`src/rtl/sha256_msg_server.sv`:
```
`default_nettype none
// ============================================================================
//  Module      : sha256_msg_server
//  Description : Bus responder that serves 32-bit SHA-256 message words for a
//                double-SHA-256 of a Bitcoin header. It holds the 76-byte
//                header (no nonce), a nonce counter and the first-pass digest,
//                and assembles header chunk 0, header chunk 1 (nonce plus
//                padding) and the second-pass digest block on demand.
//  Revision    : 1.0 - initial release
// ============================================================================
module sha256_msg_server #(
  parameter int LATENCY = 1
) (
  input  logic         clk,
  input  logic         rst_n,
  // header loader
  input  logic         ld_start,
  input  logic         ld_valid,
  input  logic [7:0]   ld_byte,
  output logic         hdr_valid,
  // nonce controller
  input  logic         nonce_load,
  input  logic [31:0]  nonce_in,
  input  logic         nonce_inc,
  output logic [31:0]  nonce_out,
  output logic         nonce_wrap,
  // block selection and first-pass digest
  input  logic [1:0]   chunk_sel,
  input  logic [255:0] digest_in,
  // word-fetch bus
  input  logic [3:0]   addr,
  input  logic         rq,
  output logic         rdy,
  output logic [31:0]  data
);

  // Wait-counter preload; LATENCY is limited to 1..15 so 4 bits suffice.
  localparam logic [3:0]  C_LAT_M1     = 4'(LATENCY - 1);
  localparam int          C_HDR_WORDS  = 19;
  localparam logic [6:0]  C_LAST_BYTE  = 7'd75;
  localparam logic [6:0]  C_HDR_BYTES  = 7'd76;
  localparam logic [31:0] C_PAD_ONE    = 32'h8000_0000;
  localparam logic [31:0] C_LEN_HDR    = 32'h0000_0280;  // 640-bit message
  localparam logic [31:0] C_LEN_DIGEST = 32'h0000_0100;  // 256-bit message

  typedef enum logic [1:0] {
    S_IDLE = 2'd0,
    S_WAIT = 2'd1,
    S_RESP = 2'd2,
    S_HOLD = 2'd3
  } state_t;

  // Header storage and loader state
  logic [31:0] r_hdr [0:C_HDR_WORDS-1];
  logic [6:0]  r_byte_cnt;
  logic        r_hdr_valid;

  // Nonce counter
  logic [31:0] r_nonce;
  logic        r_nonce_wrap;

  // Responder state
  state_t      r_state;
  logic [3:0]  r_wait_cnt;
  logic [31:0] r_word;
  logic        r_rdy;
  logic [31:0] r_data;

  // Combinational helpers
  logic [4:0]  w_wr_word;
  logic [4:0]  w_wr_lsb;
  logic [31:0] w_nonce_swap;
  logic [2:0]  w_dig_sel;
  logic [31:0] w_word;

  assign hdr_valid  = r_hdr_valid;
  assign nonce_out  = r_nonce;
  assign nonce_wrap = r_nonce_wrap;
  assign rdy        = r_rdy;
  assign data       = r_data;

  // Byte n lands in word n/4; lane 0 is the most significant byte.
  assign w_wr_word = r_byte_cnt[6:2];
  assign w_wr_lsb  = {~r_byte_cnt[1:0], 3'b000};

  // The nonce sits little-endian in the header, so it is byte-swapped into
  // the big-endian message word.
  assign w_nonce_swap = {r_nonce[7:0], r_nonce[15:8], r_nonce[23:16], r_nonce[31:24]};

  // Digest word 0 occupies the top 32 bits, so word n starts at bit 32*(7-n).
  assign w_dig_sel = ~addr[2:0];

  // Header loader: big-endian byte packing, bytes past the 76th are dropped.
  always_ff @(posedge clk or negedge rst_n) begin
    if (!rst_n) begin
      r_byte_cnt  <= '0;
      r_hdr_valid <= 1'b0;
      for (int i = 0; i < C_HDR_WORDS; i++) begin
        r_hdr[i] <= '0;
      end
    end else if (ld_start) begin
      r_byte_cnt  <= '0;
      r_hdr_valid <= 1'b0;
    end else if (ld_valid && (r_byte_cnt < C_HDR_BYTES)) begin
      r_hdr[w_wr_word][w_wr_lsb +: 8] <= ld_byte;
      r_byte_cnt                      <= r_byte_cnt + 7'd1;
      if (r_byte_cnt == C_LAST_BYTE) begin
        r_hdr_valid <= 1'b1;
      end
    end
  end

  // Nonce counter: load beats increment; wrap flag is a registered pulse.
  always_ff @(posedge clk or negedge rst_n) begin
    if (!rst_n) begin
      r_nonce      <= '0;
      r_nonce_wrap <= 1'b0;
    end else if (nonce_load) begin
      r_nonce      <= nonce_in;
      r_nonce_wrap <= 1'b0;
    end else if (nonce_inc) begin
      r_nonce      <= r_nonce + 32'd1;
      r_nonce_wrap <= (r_nonce == 32'hFFFF_FFFF);
    end else begin
      r_nonce_wrap <= 1'b0;
    end
  end

  // Word map: selects the message word for the current chunk and address.
  always_comb begin
    w_word = '0;
    case (chunk_sel)
      2'd0: begin
        w_word = r_hdr[{1'b0, addr}];
      end
      2'd1: begin
        case (addr)
          4'd0:    w_word = r_hdr[16];
          4'd1:    w_word = r_hdr[17];
          4'd2:    w_word = r_hdr[18];
          4'd3:    w_word = w_nonce_swap;
          4'd4:    w_word = C_PAD_ONE;
          4'd15:   w_word = C_LEN_HDR;
          default: w_word = '0;
        endcase
      end
      2'd2: begin
        if (!addr[3]) begin
          w_word = digest_in[{w_dig_sel, 5'b00000} +: 32];
        end else if (addr == 4'd8) begin
          w_word = C_PAD_ONE;
        end else if (addr == 4'd15) begin
          w_word = C_LEN_DIGEST;
        end else begin
          w_word = '0;
        end
      end
      default: begin
        w_word = '0;
      end
    endcase
  end

  // Responder FSM: latch on acceptance, pulse rdy once, then wait for rq low.
  always_ff @(posedge clk or negedge rst_n) begin
    if (!rst_n) begin
      r_state    <= S_IDLE;
      r_wait_cnt <= '0;
      r_word     <= '0;
      r_rdy      <= 1'b0;
      r_data     <= '0;
    end else begin
      case (r_state)
        S_IDLE: begin
          r_rdy  <= 1'b0;
          r_data <= '0;
          if (rq) begin
            r_word <= w_word;
            if (LATENCY == 1) begin
              r_state <= S_RESP;
              r_rdy   <= 1'b1;
              r_data  <= w_word;
            end else begin
              r_state    <= S_WAIT;
              r_wait_cnt <= C_LAT_M1;
            end
          end
        end
        S_WAIT: begin
          // A request withdrawn during the wait is dropped silently.
          if (!rq) begin
            r_state <= S_IDLE;
          end else if (r_wait_cnt == 4'd1) begin
            r_state <= S_RESP;
            r_rdy   <= 1'b1;
            r_data  <= r_word;
          end else begin
            r_wait_cnt <= r_wait_cnt - 4'd1;
          end
        end
        S_RESP: begin
          r_rdy   <= 1'b0;
          r_data  <= '0;
          r_state <= S_HOLD;
        end
        S_HOLD: begin
          r_rdy  <= 1'b0;
          r_data <= '0;
          if (!rq) begin
            r_state <= S_IDLE;
          end
        end
        default: begin
          r_state <= S_IDLE;
          r_rdy   <= 1'b0;
          r_data  <= '0;
        end
      endcase
    end
  end

endmodule
`default_nettype wire

```
`config.mk`:
```
export PLATFORM = ihp-sg13g2
export DESIGN_NAME = sha256_msg_server
export DESIGN_NICKNAME = d
export VERILOG_FILES = /design/src/rtl/sha256_msg_server.sv
export SDC_FILE = /design/constraint.sdc
export NUM_CORES = 1
export LEC_CHECK = 0
export BUFFER_PORTS_ARGS = -buffer_cell sg13g2_buf_1
export CORE_MARGIN = 20
export CORE_UTILIZATION = 50
export DETAILED_ROUTE_END_ITERATION = 10
export HOLD_SLACK_MARGIN = 0.03
export PLACE_DENSITY = 0.71
export SLEW_MARGIN = 20
export SYNTH_ARGS = -nofsm -noshare
export SYNTH_HDL_FRONTEND = slang
export SYNTH_SLANG_ARGS = --single-unit
```
`constraint.sdc`:
```
create_clock -name clk -period 3.28 [get_ports clk]
set_input_delay 0.328 -clock clk [delete_from_list [all_inputs] [get_ports clk]]
set_output_delay 0.328 -clock clk [all_outputs]
set_load 0.005 [all_outputs]
```
==> results of run 1 <==
[cell families after synthesis]
kind of cell | Yosys count
mux | 951
flops | 720
simple gates | 525
buf+inv | 357
compound gates | 156
xor+xnor | 40
[metrics by stage]
| step | total power, mW | hold slack (ns) | cell area, um^2 | worst slack [ns] | std cells |
|---|---|---|---|---|---|
| final | 21.6 | 0.142 | 74000 | 0.965 | 3318 |
| after global routing | 22.1 | 0.0603 | 74000 | 0.845 | 3318 |
| after global placement | 14.1 | 0.266 | 68800 | 0.547 | 3205 |
| after detailed placement | 14.1 | 0.272 | 68800 | 0.545 | 3205 |
| after floorplan | 13.5 | 0.256 | 65800 | 1.75 | 2749 |
| after CTS | 21.6 | 0.0753 | 74000 | 0.977 | 3318 |
[how the worst min path moves through the flow]
| stage | to | slack [ns] | depth (start not counted) |
|---|---|---|---|
| 3_3_place_gp | r_wait_cnt[3] | 0.27 | 1 |
| 3_5_place_dp | r_wait_cnt[3] | 0.27 | 1 |
| 4_1_cts | nonce_out[3] | 0.08 | 3 |
| 2_1_floorplan | r_wait_cnt[3] | 0.26 | 1 |
| 6_report | nonce_out[14] | 0.14 | 3 |
| 5_1_grt | nonce_out[7] | 0.06 | 3 |
[placed cells by master (no fill, tap or decap), types with 2 or more instances in the layout]
cell	instances
nor4_2	5
or4_1	2
nor2_2	3
dfrbpq_1	720
nand4_1	6
buf_4	2
xnor2_1	18
and2_1	14
nor2b_1	40
buf_8	2
or3_1	7
nand2_1	213
nor3_1	11
and3_1	4
mux2_1	760
nand3_1	16
buf_16	113
a22oi_1	5
a21o_1	7
or2_1	6
and4_1	7
buf_1	743
a221oi_1	31
nor3_2	2
a21oi_1	40
mux4_1	191
nor4_1	33
nand2b_1	23
o21ai_1	73
buf_2	22
xor2_1	22
nor2_1	132
inv_1	44
[registers in the layout, summed over array words and instances, names as in the netlist, 2 cells and up]
register and flops:
data 32, r_wait_cnt 4, nonce_out 32, r_hdr 608, r_word 32, r_byte_cnt 7, r_state 2
[power groups by stage]
stage                     logic (mW)  clock network (mW)  registers, mW
after detailed placement        1.42                   0           12.7
after global placement          1.40                   0           12.7
final                           1.45                7.59           12.6
after floorplan                0.900                   0           12.6
after global routing            1.55                7.91           12.6
after CTS                       1.44                7.60           12.6
[tightest hold or removal path: cells and delay by family]
family,cells,cell delay (ns)
simple gates,1,0.04
compound gates,1,0.04
buf+inv,1,0.05
[cell type report]
cell class	count	area (um^2)
sequential	720	35300
fill	6253	56200
clock buffer	113	5130
multi-input combinational	1672	27600
timing repair buffer	769	5670
inverter	44	240
[per-layer routing]
metal,track usage,routed length (um),share of wire,vias to the layer above
Metal5,0,51,0.00034,-
Metal3,0.191,69400,0.46,624
Metal2,0.277,74100,0.50,12100
Metal4,0.00658,5970,0.040,6
Metal1,-,-,-,11800
==> metrics.md, run 1 <==
| Metric | Value |
|---|---|
| Result of the run | complete, but fails checks |
| Violated checks | max-fanout violations |
| CTS clk-pin slew, worst paths | 0.02 ns |
| Routed vias/inst | between 7 and 8 |
| Number of sinks on the clock net | a little over 700 |
| Source of the worst hold timing path | nonce_in[14] |
| Floorplan core area | 0.130 mm^2 |
| Number of detailed-routing iterations run before antenna repair | 4 |
| Wire length of the first global-routing pass | approximately 220000 um |
| Ratio of cells with drive above 1 in the final layout | 0.0449 |
| Number of remaining DRC errors | 0 |
| Total stage count of the critical path | 12 |
| Worst EP arrival | approximately 2.5 ns |
| Antenna diode count | 0 |
| Initial Utilization | 0.506 |
| Count of cell types in the netlist | 33 |
| Worst path buffer plus inverter count | 6 |
| Destination of the critical timing path | data[26] |
| Nets in the synthesized netlist | between 3k and 4k |
| Via total after detailed routing | approximately 24k |
| Sum of routed wire length over all layers | between 100000 and 150000 um |
| Avg Inst Size Synth | approximately 24 um^2 |
| Max frequency | about 430 MHz |
| Power density over the cells | between 200 and 300 mW/mm^2 |
| Vias in the first global route | around 26k |
| Area growth, synth to finish | 12.4% |
| Startpoint class of the critical path | input port |
| R2R depth | 8 |
| Final worst path period need | between 2 and 2.5 ns |
| Post-synth top cells | 760 x mux2_1, 720 x dfrbpq_1, 213 x nand2_1 |
| Cell taking the most area after synthesis | dfrbpq_1 |
| Simple-gate area share of the yosys netlist | 0.0666 |
| Sequential fraction of the synthesis area | 0.536 |
| H-tree levels | 4 |
| Leakage power of the design | 4060 nW |
| Wire per inst | about 45 um |
| Die area | roughly 0.16 mm^2 |
| Worst reg2reg endpoint | r_word[13] |
| Multiplexer share of the synthesized area | 0.320 |
| Number of failing setup endpoints in the final timing report | 0 |
| Final HPWL from detailed placement | about 120000 um |
| Net switching power | between 3 and 4 mW |
| Post-CTS Setup Repair Bufs | 0 |
| TritonCTS clock tree | done |
| Worst-case register-to-register setup slack | about 1.3 ns |
| Top-level port count | around 380 |
| Fraction of power spent switching nets | 0.163 |
| Well-tap cell count | 0 |
| Total CTS buffers | approximately 110 |
| Crit end category | register |
| Pins over their fanout limit | 1 |
| Pint | ~18 mW |
| GRT Util Overall | 0.117 |
| Max IR drop VDD | 8.24 mV |
| Largest family of logic cells by synthesized area | multiplexers |
| Post-cts sizing count | 0 |
| Largest delay contributor family on the critical path | buffers and inverters |
| Unrepaired setup endpoints after global routing | no |
| Sequential power share | 0.582 |
| Global route total overflow | 0 |
| Cell with the most instances after synthesis | mux2_1 |
| Final hold violations | 0 |
| Synthesized cell area | about 0.066 mm^2 |
| Number of antenna violations at the first check in global routing | 0 |
| R2R Path Start | r_state[1] |
| Reported max-cap violation count | 0 |
| Flops & latches, synth | between 700 and 800 |
| Die extent in y | 403 um |
| Synthesized-area fraction occupied by xor and xnor cells | 0.00882 |
| Leading post-synthesis cells by cell area | dfrbpq_1 54%, mux2_1 21%, mux4_1 11% |
| Layout net count | approximately 3.6k |
| Critical path peak fanout | 8 |
| Pin count of the biggest net entering global routing | 17 |
| Slew @ Worst Pin | ~0.8 ns |
| Critical Path Start | addr[0] |
| Final core utilization | 0.568 |
| Part of the total power dissipated in the clock network | 0.351 |
| Setup Crit Path Kind | in -> reg |
| X dimension of the die | 403 um |
| Port bufs | 375 |
| Count of final max-slew check failures | 0 |
| Path category of the worst min-delay check | in -> reg |
| Combinational cell fraction of total power | 0.067 |
| Slew HR | 0.677 |
| Fin crit share | 0.706 |
| Row count | 95 |
| Number of cells produced by synthesis | approximately 2.7k |
| Dominant register cell in the synthesized netlist | dfrbpq_1 |
| Final total negative setup slack | 0 ns |
| Cell-by-cell listing of the critical path | buf_1 -> buf_8 -> buf_2 -> buf_2 -> buf_2 -> buf_1 -> mux4_1 -> mux2_1 -> nor2_1 -> nor4_1 -> nor2_1 -> nand2_1 |
| Skew-Pair Late Insertion Delay | between 0.3 and 0.4 ns |
| Library cell used as clock root buffer | buf_16 |
| Routability congestion estimate from global placement | roughly 0.64 |
| Compound-Gate Fraction of Synth Area | 0.0246 |
| Required time at the worst-slack endpoint | between 3 and 4 ns |
| DRC marker count from the first detailed-route iteration | ~1.4k |
| Remaining antenna violation count after routing | 0 |
| CP peak stage delay | around 0.3 ns |
| Most repeated library cell on the critical path | buf_2 |
| Buffer depth of the longest clock path | 3 |
| Clock skew after layout | 0.0145 ns |
| CTS Hold Buffers Added | 0 |
| Yosys warning count | 1 |
| Fraction of post-synthesis cell area in the top cell type by area | 0.536 |
| Worst path slowest cell | buf_1 |
(Power assumes the default switching activity.)
==> run 2, diff against run 1 <==
--- a/config.mk
+++ b/config.mk
@@ -10,7 +10,7 @@
 export CORE_UTILIZATION = 50
 export DETAILED_ROUTE_END_ITERATION = 10
 export HOLD_SLACK_MARGIN = 0.03
-export PLACE_DENSITY = 0.71
+export PLACE_DENSITY = 0.74
 export SLEW_MARGIN = 20
 export SYNTH_ARGS = -nofsm -noshare
 export SYNTH_HDL_FRONTEND = slang
==> constraint.sdc (replaced) <==
create_clock -name clk -period 2 [get_ports clk]
set_input_delay 0.2 -clock clk [delete_from_list [all_inputs] [get_ports clk]]
set_output_delay 0.2 -clock clk [all_outputs]
set_load 0.005 [all_outputs]
==> run 2 against run 1 <==
  * The flow still finishes with violations (max-fanout violations)
  * Total power grew 65%
  * Setup slack lost 0.83 ns
  * Clock power grew 65%
  * Critical path depth shrank 6
  * Non-clock buffer count grew 211
  * Register-to-register slack lost 1.2 ns
  * Critical path type is now reg -> reg
  * Largest power group unchanged
==> metrics.md, run 2 (same netlist as run 1, synthesis figures left out) <==
| Metric | Value |
|---|---|
| Well-tap cell count | 0 (unchanged) |
| Largest delay contributor family on the critical path | simple AND/OR/NAND/NOR gates |
| Library cell used as clock root buffer | buf_16 |
| Final worst path period need | between 1.5 and 2 ns |
| Wire per inst | 43.9 um (-2.7%) |
| Remaining antenna violation count after routing | 0 (unchanged) |
| Total Power | 35.6 mW (+65%) |
| Crit end category | register |
| Number of antenna violations at the first check in global routing | 0 (unchanged) |
| Global route total overflow | 0 (unchanged) |
| Port bufs | 375 (unchanged) |
| CP peak stage delay | 0.37 ns (+0.07 ns) |
| Final HPWL from detailed placement | 122000 um (+4.0%) |
| Critical path peak fanout | 6 (-2) |
| Clock skew after layout | 0.0217 ns (+0.00721 ns) |
| Violated checks | max-fanout violations |
| Max IR drop VDD | 11.6 mV (+41%) |
| Final Instance Area | 0.0762 mm^2 (+3.0%) |
| Wire length of the first global-routing pass | 224000 um (+3.8%) |
| X dimension of the die | 403 um (unchanged) |
| Initial Utilization | 0.506 (unchanged) |
| Cell-by-cell listing of the critical path | and4_1 -> nand3_1 -> nor4_2 -> nand3_1 -> xnor2_1 -> o21ai_1 |
| Number of detailed-routing iterations run before antenna repair | 5 (+1) |
| Worst EP arrival | 2.08 ns (-0.46 ns) |
| Via total after detailed routing | 25.8k (+5.2%) |
| Routability congestion estimate from global placement | 0.676 (+6.1%) |
| Floorplan core area | 0.130 mm^2 (unchanged) |
| Worst path slowest cell | nor4_2 |
| Reported max-cap violation count | 0 (unchanged) |
| Routed vias/inst | 7.30 (-1.1%) |
| Sum of routed wire length over all layers | 155000 um (+3.5%) |
| Register with the highest flop count | r_hdr |
| Count of final max-slew check failures | 0 (unchanged) |
| Total CTS buffers | 107 (unchanged) |
| Most common cell after layout, fill and taps aside | buf_1 |
| Result of the run | complete, but fails checks |
| Skew-Pair Late Insertion Delay | 0.36 ns (about the same) |
| Die extent in y | 403 um (unchanged) |
| CTS Hold Buffers Added | 32 (+32) |
| Buffer depth of the longest clock path | 3 (unchanged) |
| Combined flip-flop and latch cell area | 0.0353 mm^2 (unchanged) |
| Minimum hold slack | 0.118 ns (-0.0236 ns) |
| Number of fill cells in the layout | 6011 (-3.9%) |
| Max FFs per register | 608 (unchanged) |
| DRC marker count from the first detailed-route iteration | 1655 (+15%) |
| Post-Layout Cell Count | 3529 (+6.4%) |
| Top-level port count | 376 (unchanged) |
| Number of failing setup endpoints in the final timing report | 0 (unchanged) |
| Number of remaining DRC errors | 0 (unchanged) |
| Commonest non-fill, non-tap cells in the layout | 846 x buf_1, 760 x mux2_1, 720 x dfrbpq_1 |
| Most repeated library cell on the critical path | nand3_1 |
| Required time at the worst-slack endpoint | 2.22 ns (-1.28 ns) |
| Area growth, synth to finish | 15.8% |
| TritonCTS clock tree | done |
| H-tree levels | 4 (unchanged) |
| Placed cells | 3384 (+5.6%) |
| Total area of multi-input combinational cells | 0.0276 mm^2 (unchanged) |
| Antenna diode count | 0 (unchanged) |
| Slew @ Worst Pin | 0.621 ns (-0.188 ns) |
| Placed instance area | 0.0705 mm^2 (+2.5%) |
| Path category of the worst min-delay check | in -> reg |
| Layout net count | 3834 (+5.8%) |
| Pin count of the biggest net entering global routing | 17 (unchanged) |
| Die area | 0.162 mm^2 (unchanged) |
| Startpoint class of the critical path | register |
| Power density over the cells | 467 mW/mm^2 (+60%) |
| CTS clk-pin slew, worst paths | 0.03 ns (about the same) |
| Vias in the first global route | 26.8k (+2.5%) |
| Unrepaired setup endpoints after global routing | no |
| Post-cts sizing count | 0 (unchanged) |
| Row count | 95 (unchanged) |
| Setup Crit Path Kind | reg -> reg |
| Worst path buffer plus inverter count | 0 (-6) |
| Final hold violations | 0 (unchanged) |
| Pins over their fanout limit | 1 (unchanged) |
| GRT Util Overall | 0.121 (+0.00458) |
| Number of sinks on the clock net | 720 (unchanged) |
| Ratio of cells with drive above 1 in the final layout | 0.0638 (+0.0189) |
| Post-CTS Setup Repair Bufs | 0 (unchanged) |
| Leakage power of the design | 3970 nW (-2.0%) |
| Slew HR | 0.752 (+0.0751) |
| Fin crit share | 0.932 |
| Max frequency | between 500 and 600 MHz |
## run 2: changes by cell type in the layout (fill, tap and decap cells not counted), sizes merged
cell         before   now
dlygate4sd3       0    32
buf             882  1061
## run 2: report_power, final
part / internal, mW / total, mW / switching [mW]
logic: 1.24 / 2.55 / 1.30
clock network: 8.19 / 12.5 / 4.25
registers: 20.3 / 20.6 / 0.271
## run 2: metrics by stage
step	setup slack (ns)	utilization	TNS (ns)
finish	0.137	0.586	0
CTS	0.210	0.586	0
global route	0.0423	0.586	0
floorplan	0.603	-	0
detailed placement	-0.163	0.542	-1.61
global placement	-0.171	0.542	-1.24
## run 2: path summary, 6_finish.rpt
check | start | end | slack, ns | depth (start not counted)
setup / recovery | nonce_out[0] | nonce_out[31] | 0.14 | 6
hold / removal | rq | r_state[1] | 0.12 | 3
setup reg to reg | nonce_out[0] | nonce_out[31] | 0.14 | 6
min in group asynchronous | rst_n | r_hdr[471] | 0.46 | 2
hold reg to reg | r_wait_cnt[2] | r_wait_cnt[2] | 0.30 | 1
max in group asynchronous | rst_n | r_hdr[582] | 0.75 | 7
## run 2: layout make-up
| type | count | share of cell area |
|---|---|---|
| timing repair buffer | 980 | 0.104 |
| clock buffer | 113 | 0.0673 |
| sequential | 720 | 0.463 |
| inverter | 44 | 0.00314 |
| multi-input combinational | 1672 | 0.363 |
## run 2: routing by layer
metal / part of all wire / global-route usage / up-vias / routed length, um
Metal1: - / - / 12200 / -
Metal2: 0.50 / 0.293 / 12700 / 76700
Metal4: 0.044 / 0.00358 / 12 / 6780
Metal5: 0.00071 / 0 / - / 110
Metal3: 0.46 / 0.197 / 807 / 71200
## run 2: worst min-delay path, stage by stage
cell and delay, ns:
buf_1 0.10, a21oi_1 0.09, nor2_1 0.04
